===== src/rtl/demx1to4_reg_pkg.sv =====
// Shared constants for the registered 1-to-4 demultiplexer.
package demx_pkg;

    localparam int unsigned DEMX_W = 4;

    localparam logic [1:0] CH_A = 2'd0;
    localparam logic [1:0] CH_B = 2'd1;
    localparam logic [1:0] CH_C = 2'd2;
    localparam logic [1:0] CH_D = 2'd3;

    localparam logic [7:0] DROP_MAX = 8'hFF;

endpackage


===== src/rtl/demx1to4_reg_if.sv =====
// Producer / consumer bundle for demx1to4_reg: one input stream, four output channels.
interface demx_if #(
    parameter int unsigned W = demx_pkg::DEMX_W
) ();

    logic [W-1:0]   in_data;
    logic [1:0]     in_sel;
    logic           in_en;
    logic           in_valid;
    logic           in_ready;
    logic [4*W-1:0] out_data;
    logic [3:0]     out_valid;
    logic [3:0]     out_ready;
    logic [7:0]     drop_cnt;

    modport master (
        output in_data, in_sel, in_en, in_valid, out_ready,
        input  in_ready, out_data, out_valid, drop_cnt
    );

    modport slave (
        input  in_data, in_sel, in_en, in_valid, out_ready,
        output in_ready, out_data, out_valid, drop_cnt
    );

endinterface


===== src/rtl/demx1to4_reg_slot.sv =====
// One-entry output register with valid bit; a load on a draining edge keeps valid high.
module demx_slot #(
    parameter int unsigned W = demx_pkg::DEMX_W
) (
    input  logic         clk,
    input  logic         rst,
    input  logic         load_i,
    input  logic [W-1:0] load_data_i,
    input  logic         drain_i,
    output logic [W-1:0] data_o,
    output logic         valid_o,
    output logic         can_load_o
);

    logic [W-1:0] data_d, data_q;
    logic         valid_d, valid_q;

    always_comb begin
        data_d  = data_q;
        valid_d = valid_q;
        if (load_i) begin
            data_d  = load_data_i;
            valid_d = 1'b1;
        end else if (drain_i) begin
            valid_d = 1'b0;
        end
    end

    always_ff @(posedge clk) begin
        if (rst) begin
            data_q  <= '0;
            valid_q <= 1'b0;
        end else begin
            data_q  <= data_d;
            valid_q <= valid_d;
        end
    end

    assign data_o     = data_q;
    assign valid_o    = valid_q;
    assign can_load_o = !valid_q || drain_i;

endmodule


===== src/rtl/demx1to4_reg.sv =====
// Registered 1-to-4 demultiplexer with per-channel handshake and a saturating discard counter.
module demx1to4_reg
    import demx_pkg::*;
#(
    parameter int unsigned W = DEMX_W
) (
    input logic  clk,
    input logic  rst,
    demx_if.slave bus
);

    logic [3:0]        load;
    logic [3:0]        can_load;
    logic [3:0]        slot_valid;
    logic [3:0][W-1:0] slot_data;
    logic              accept;
    logic [7:0]        drop_d, drop_q;

    // Discards never stall; routed beats wait only on their own channel.
    assign bus.in_ready = bus.in_en ? can_load[bus.in_sel] : 1'b1;
    assign accept       = bus.in_valid && bus.in_ready;

    always_comb begin
        load = '0;
        if (accept && bus.in_en) begin
            load[bus.in_sel] = 1'b1;
        end
    end

    for (genvar k = 0; k < 4; k++) begin : g_slot
        demx_slot #(.W(W)) u_slot (
            .clk        (clk),
            .rst        (rst),
            .load_i     (load[k]),
            .load_data_i(bus.in_data[W-1:0]),
            .drain_i    (bus.out_ready[k]),
            .data_o     (slot_data[k]),
            .valid_o    (slot_valid[k]),
            .can_load_o (can_load[k])
        );
    end

    assign bus.out_data  = slot_data;
    assign bus.out_valid = slot_valid;

    always_comb begin
        drop_d = drop_q;
        if (accept && !bus.in_en && drop_q != DROP_MAX) begin
            drop_d = drop_q + 8'd1;
        end
    end

    always_ff @(posedge clk) begin
        if (rst) begin
            drop_q <= '0;
        end else begin
            drop_q <= drop_d;
        end
    end

    assign bus.drop_cnt = drop_q;

endmodule


===== src/flat_wrapper.sv =====
// flat-port wrapper written by rule: the top's interface ports become plain ports
module demx1to4_reg_flat import demx_pkg::*;
#(
    parameter int unsigned W = DEMX_W
)
  (clk, rst, bus_in_data, bus_in_sel, bus_in_en, bus_in_valid, bus_out_ready, bus_in_ready, bus_out_data, bus_out_valid, bus_drop_cnt);
  demx_if #(.W(W)) bus_i ();
  input logic clk;
  input logic rst;
  input wire logic [$bits(bus_i.in_data)-1:0] bus_in_data;
  input wire logic [$bits(bus_i.in_sel)-1:0] bus_in_sel;
  input wire logic [$bits(bus_i.in_en)-1:0] bus_in_en;
  input wire logic [$bits(bus_i.in_valid)-1:0] bus_in_valid;
  input wire logic [$bits(bus_i.out_ready)-1:0] bus_out_ready;
  output wire logic [$bits(bus_i.in_ready)-1:0] bus_in_ready;
  output wire logic [$bits(bus_i.out_data)-1:0] bus_out_data;
  output wire logic [$bits(bus_i.out_valid)-1:0] bus_out_valid;
  output wire logic [$bits(bus_i.drop_cnt)-1:0] bus_drop_cnt;
  assign bus_i.in_data = bus_in_data;
  assign bus_i.in_sel = bus_in_sel;
  assign bus_i.in_en = bus_in_en;
  assign bus_i.in_valid = bus_in_valid;
  assign bus_i.out_ready = bus_out_ready;
  assign bus_in_ready = bus_i.in_ready;
  assign bus_out_data = bus_i.out_data;
  assign bus_out_valid = bus_i.out_valid;
  assign bus_drop_cnt = bus_i.drop_cnt;
  demx1to4_reg #(.W(W)) u_core (.clk(clk), .rst(rst), .bus(bus_i));
endmodule

===== config.mk =====
export PLATFORM = asap7
export DESIGN_NAME = demx1to4_reg_flat
export DESIGN_NICKNAME = d
export VERILOG_FILES = /design/src/rtl/demx1to4_reg_pkg.sv /design/src/rtl/demx1to4_reg_if.sv /design/src/rtl/demx1to4_reg_slot.sv /design/src/rtl/demx1to4_reg.sv /design/src/flat_wrapper.sv
export SDC_FILE = /design/constraint.sdc
export NUM_CORES = 1
export LEC_CHECK = 0
export ABC_AREA = 1
export CORE_UTILIZATION = 55
export CORNER = TC
export CTS_CLUSTER_DIAMETER = 40
export DETAILED_ROUTE_END_ITERATION = 10
export DONT_BUFFER_PORTS = 1
export HOLD_SLACK_MARGIN = 2.0
export PLACE_DENSITY = 0.75
export SLEW_MARGIN = 40
export SYNTH_ARGS = -nofsm -noshare
export SYNTH_HDL_FRONTEND = slang
export SYNTH_SLANG_ARGS = --single-unit

===== constraint.sdc =====
# times in ps, capacitances in fF
create_clock -name clk -period 270 [get_ports clk]
set_clock_uncertainty 20 [all_clocks]
set_input_delay 13.5 -clock clk [delete_from_list [all_inputs] [get_ports clk]]
set_output_delay 13.5 -clock clk [all_outputs]
set_load 0.5 [all_outputs]

==> results of run 1 <==
==> worst paths after layout <==
kind | depth (start not counted) | end | from | slack, ps
setup / recovery | 8 | u_core.g_slot[2].u_slot.valid_o$_SDFFE_PP0P_ | u_core.g_slot[0].u_slot.valid_o$_SDFFE_PP0P_ | 10
hold / removal | 4 | u_core.g_slot[1].u_slot.data_o[3]$_SDFFE_PP0P_ | bus_in_sel[1] | 3
setup reg to reg | 8 | u_core.g_slot[2].u_slot.valid_o$_SDFFE_PP0P_ | u_core.g_slot[0].u_slot.valid_o$_SDFFE_PP0P_ | 10
hold reg to reg | 1 | u_core.bus.drop_cnt[7]$_SDFFE_PP0P_ | u_core.bus.drop_cnt[7]$_SDFFE_PP0P_ | 38
==> repair_timing <==
item                                   4_1_cts  5_1_grt
resized for setup                            0        1
endpoints found under the hold margin       28        0
setup endpoints to repair                    0        8
hold buffers                                49        0
setup buffers                                0        1
==> registers in the layout, indices dropped and copies added (netlist names) <==
register	count
u_core.bus.drop_cnt	8
u_core.g_slot.u_slot.data_o	16
u_core.g_slot.u_slot.valid_o	4
==> layout make-up <==
cell class	instances	area [um2]
Tap cell	48	1.40
Inverter	44	2.00
Multi-Input combinational cell	110	13.1
Clock buffer	4	0.335
Sequential cell	28	8.16
Timing Repair Buffer	53	4.04
Fill cell	235	14.0
==> synthesized netlist by cell type, drive strengths merged <==
cell,count,share of area (%)
INV,44,8.1
DFFHQN,28,33
AOI21,26,12
NAND2,21,8.9
OAI21,20,9.5
NOR2,18,7.4
NAND3,16,10
BUF,14,5.1
XOR2,4,2.6
AND2,2,0.95
AND3,1,0.36
AO21,1,0.36
NOR3,1,0.65
==> worst reg2reg max path, stage by stage (launching register included) <==
cell and delay (ps):
DFFHQNx1 66, NOR2x1 23, NAND2x2 19, NAND2x2 16
NOR3x1 18, BUFx10 34, NAND2x1 17, AOI21x1 14
BUFx2 25
==> logic make-up after synthesis <==
logic type      count (synthesis)  synth area share [%]
xor+xnor                        4                  2.61
compound gates                 47                  22.2
flops                          28                  33.3
simple gates                   59                  28.7
buf+inv                        58                  13.2
==> per-stage QoR <==
step / worst slack (ps) / utilization (%) / hold WS [ps] / std cells / cell area, um2
after floorplan: 0.692 / - / 10.3 / 196 / 24.5
after global placement: 19.3 / 58.1 / -8.73 / 233 / 25.0
after detailed placement: 14.0 / 58.1 / -8.76 / 233 / 25.0
after CTS: 7.51 / 67.2 / 3.60 / 286 / 28.9
after global routing: 0.708 / 67.5 / 3.10 / 287 / 29.1
final: 9.78 / 67.5 / 3.06 / 287 / 29.1
==> where the power goes <==
group,leakage [uW],switching [uW],internal [uW]
Sequential,0.00616,1.31,125
Combinational,0.0184,26.1,14.8
Clock,0.000341,37.3,18.3
Total,0.0249,64.7,158
==> layer usage <==
| metal | track usage [%] | vias up |
|---|---|---|
| M1 | - | 680 |
| M2 | 14.6 | 835 |
| M3 | 15.4 | 85 |
| M4 | 2.97 | 26 |
| M5 | 2.55 | 0 |
| M6 | 0 | 0 |
| M7 | 0 | - |
==> impl_metrics.yaml, run 1 <==
outcome:
  status: "completed"
drt:
  final_antenna_net_count: 0
  m3_length_um: 210
  wl_per_cell_um: 1.49
  vias: 1626
  drcViolationCount: 0
  drt-m2-wl_um: 153
  drt_iter0_drc: 27
  drt-pass1-iter-count: 2
  top_layer: "M5"
  wirelength_um: 428
  via_per_inst: 5.67
  wl_m4_um: 39
logic_synthesis:
  synth_warnings: 1
  ys_ff_latch: 28
  syn_area_per_cell_um2: 0.125
  syn_inst: 196
  synth.cell_area_um2: 24.5
  ys_seq_area_share_pct: 33.3
  yosysUniqueCellTypes: 20
  syn-num-nets: 210
pwr:
  vdd_ir_drop_max_mv: 1.93
  p_per_area_mw_per_mm2: 7670
  finalPower_uw: 223
  p_leak_uw: 0.0249
setup_path:
  start_kind: "flop"
  crit_path_end_kind: "flop"
  cp_slowest_cell: "DFFHQNx1"
  critPathMaxStageDelay_ps: 66
  cp_data_required_time_ps: 293
  crit_chain: "NOR2x1 > NAND2x2 > NAND2x2 > NOR3x1 > BUFx10 > NAND2x1 > AOI21x1 > BUFx2"
  path_delay_family: "simple AND/OR/NAND/NOR gates"
  cp.arrival_ps: 283
  crit_type: "flop to flop"
  crit_fanout: 20
  crit_top_cell: "NAND2x2"
  cp_num_buf_inv: 2
sta:
  finalSetupViolations: 0
  fin_crit_ps: 260
  setup-tns-final_ps: 0
  period_share_pct: 96.4
  rsz0062_at_grt: "no"
  fmax_mhz: 3840
  tightest_slew_ps: 163
  drv_slew: 0
  hold_violations: 0
  slew_headroom_pct: 49.1
floorplan:
  floorplan.initialDensity_pct: 57.0
  rows: 24
  die_area_um2: 75.3
  core_um2: 43.0
  die_h_um: 8.68
  pin_count: 43
  die_w_um: 8.68
grt:
  grt_pass1_vias: 1661
  grt.total_usage_pct: 7.33
  overflow: 0
  grt_max_degree: 28
  grt_pass1_wl_um: 721
placed_design:
  gp_congestion: 0.495
  hpwl_um: 316
  portBuffers: 0
cts:
  h-tree-depth: 1
  clock_sinks: 28
  cts_buffer_depth: 2
  cts_tree: "done"
  path_clk_slew_ps: 49
  clock_latency_ps: 52
  cts_buffers: 3
  root_buffer: "BUFx2"
finish:
  area_delta_synth_final_pct: 18.5
  nets: 254
  final_common_cell: "BUFx2"
  drive_gt1_share_pct: 31.8
  antenna_cells: 0
  mostFrequentLayoutCells: "BUFx2, INVx1, DFFHQNx1, AOI21x1, OAI21x1"
flow_run:
  drv_cap: 0
min_path:
  hold_class: "input pin to flop"
No activity file was read; power rests on OpenSTA's default activity.
==> run 2: changes to the inputs <==
- ABC_AREA: 1 -> not set
==> run 2 against run 1 <==
Worst setup slack got worse by 0.85 ps. Non-clock buffer count decreased by 1. Sequential share of layout area increased by 6.6 points. Worst hold slack got worse by 0.26 ps. Clock-buffer cell count unchanged. Cell area decreased by 19%. Combinational power decreased by 29%. First-iteration DRC count increased by 70%. Sequential cell count unchanged. Critical path type unchanged. Critical endpoint unchanged. Largest power group unchanged.
==> impl_metrics.yaml, run 2 <==
finish:
  drive_gt1_share_pct: 44.2
  antenna_cells: 0
  utilization_pct: 71.2
  final_common_cell: "BUFx2"
  mostFrequentLayoutCells: "BUFx2, INVx1, DFFHQNx1, OA211x2, NAND2x1"
  nets: 214
  area_delta_synth_final_pct: 24.2
  largest_reg_flops: 16
grt:
  grt.total_usage_pct: 8.15
  overflow: 0
  grt_pass1_wl_um: 641
  grt_pass1_vias: 1459
  grt_max_degree: 23
floorplan:
  die_h_um: 7.87
  die_w_um: 7.87
  rows: 21
  die_area_um2: 61.9
  core_um2: 33.1
  floorplan.initialDensity_pct: 57.3
  pin_count: 43
drt:
  drcViolationCount: 0
  drt-pass1-iter-count: 3
  wirelength_um: 400
  wl_m4_um: 51
  wl_per_cell_um: 1.66
  m3_length_um: 198
  vias: 1517
  drt-m2-wl_um: 119
  final_antenna_net_count: 0
  via_per_inst: 6.29
  drt_iter0_drc: 46
pwr:
  vdd_ir_drop_max_mv: 6.86
  finalPower_uw: 211
  p_leak_uw: 0.0212
  p_per_area_mw_per_mm2: 8980
cts:
  cts_buffer_depth: 2
  root_buffer: "BUFx2"
  path_clk_slew_ps: 46
  cts_buffers: 3
  clock_latency_ps: 52
  h-tree-depth: 1
  clock_sinks: 28
  cts_tree: "done"
setup_path:
  cp_data_required_time_ps: 295
  crit_path_end_kind: "flop"
  critPathMaxStageDelay_ps: 68
  crit_fanout: 9
  cp_slowest_cell: "DFFHQNx1"
  cp.arrival_ps: 286
  crit_type: "flop to flop"
  path_delay_family: "simple AND/OR/NAND/NOR gates"
  cp_num_buf_inv: 2
  start_kind: "flop"
  crit_chain: "NOR2x1 > OR4x1 > OA21x2 > BUFx2 > NOR2x1 > BUFx2"
placed_design:
  gp_congestion: 0.465
  hpwl_um: 268
  dp_slack_ps: 20.7
  portBuffers: 0
sta:
  fin_crit_ps: 261
  rsz0062_at_grt: "no"
  postLayoutSetupSlackWorst_ps: 8.93
  tightest_slew_ps: 121
  hold_violations: 0
  fmax_mhz: 3830
  holdWs_ps: 2.80
  drv_slew: 0
  setup-tns-final_ps: 0
  finalSetupViolations: 0
  slew_headroom_pct: 62.2
  period_share_pct: 96.7
logic_synthesis:
  async_reset_ff_share_pct: 0
  ys_seq_area_share_pct: 43.1
  syn_area_per_cell_um2: 0.123
  syn_inst: 154
  synth.cell_area_um2: 19.0
  synthSimpleGateAreaFrac_pct: 25.1
  synth_compound_area_share_pct: 19.4
  synth.top_cell.area_share_pct: 43.1
  synth-xor-area-share_pct: 0
  syn-num-nets: 168
  yosysTopAreaCell: "DFFHQNx1"
  synth_warnings: 1
  netlist_top_cells_count: "INVx1, DFFHQNx1, OA211x2"
  synthFlopType: "DFFHQNx1"
  yosysUniqueCellTypes: 21
  synth_comb_area_leader: "simple AND/OR/NAND/NOR gates"
  synth.most_common_cell: "INVx1"
  ys_ff_latch: 28
  synthAdderAreaFrac_pct: 0
  netlist_top_cells_area: "DFFHQNx1, OA211x2, INVx1"
outcome:
  status: "completed"
min_path:
  hold_class: "input pin to flop"
flow_run:
  drv_cap: 0
-- run 2: changes by cell type after synthesis, moves of 3 or more --
cell     change
OR5x1        +5
OR4x1        +5
OAI21x1     -20
OR3x1        +3
OA211x2     +19
INVx1        -7
NOR2x2       -4
XOR2x2       -4
AOI21x1     -24
NAND2x2      -6
AO21x1       +4
OA21x2       +6
NAND3x1     -16
NOR2x1       -5
-- run 2: stage by stage --
stage / cells / instance area (um2)
2_1_floorplan: 154 / 19.0
3_3_place_gp: 188 / 19.6
3_5_place_dp: 188 / 19.6
4_1_cts: 238 / 23.3
5_1_grt: 241 / 23.5
6_report: 241 / 23.5
-- run 2: report_power, final --
| part | total (uW) | internal [uW] | switching (uW) |
|---|---|---|---|
| clock network | 53.6 | 18.3 | 35.3 |
| logic | 29.2 | 14.9 | 14.3 |
| registers | 129 | 126 | 2.38 |
| total | 211 | 159 | 51.9 |
-- run 2: kinds of logic (layout without fill, tap and decap cells) --
family,count (synthesis),count (layout)
and+or+nand+nor,48,48
buffers and inverters,45,90
AOI/OAI and AO/OA,33,33
DFF,28,28
-- run 2: repair_timing --
item | in CTS | in global routing
resized for setup | 0 | 2
hold buffers | 46 | 1
setup endpoints to repair | 0 | 2
setup buffers | 0 | 2
endpoints found under the hold margin | 28 | 1
-- run 2: cell type report --
cell class,count,area (um2)
Fill cell,168,9.54
Multi-Input combinational cell,81,8.44
Sequential cell,28,8.16
Timing Repair Buffer,52,3.88
Inverter,34,1.49
Tap cell,42,1.22
Clock buffer,4,0.335
-- run 2: final timing paths --
check                                          startpoint                                             end  slack [ps]  depth (start not counted)
max          u_core.g_slot[2].u_slot.valid_o$_SDFFE_PP0P_    u_core.g_slot[2].u_slot.valid_o$_SDFFE_PP0P_           9                          6
min reg2reg           u_core.bus.drop_cnt[2]$_SDFFE_PP0P_             u_core.bus.drop_cnt[2]$_SDFFE_PP0P_          50                          2
min                                         bus_in_sel[1]  u_core.g_slot[3].u_slot.data_o[3]$_SDFFE_PP0P_           3                          3
max reg2reg  u_core.g_slot[2].u_slot.valid_o$_SDFFE_PP0P_    u_core.g_slot[2].u_slot.valid_o$_SDFFE_PP0P_           9                          6
-- run 2: routing by layer --
layer / track usage [%] / up-vias / part of all wire [%]
M1: - / 596 / -
M2: 16.7 / 769 / 30
M3: 16.5 / 121 / 50
M4: 2.85 / 31 / 13
M5: 3.96 / 0 / 8.0
M6: 0 / 0 / 0
M7: 0 / - / 0
-- run 2: worst reg2reg max path, stage delays in order, from the launching register on --
cell      delay, ps
DFFHQNx1         68
NOR2x1           21
OR4x1            68
OA21x2           33
BUFx2            19
NOR2x1            9
BUFx2            18
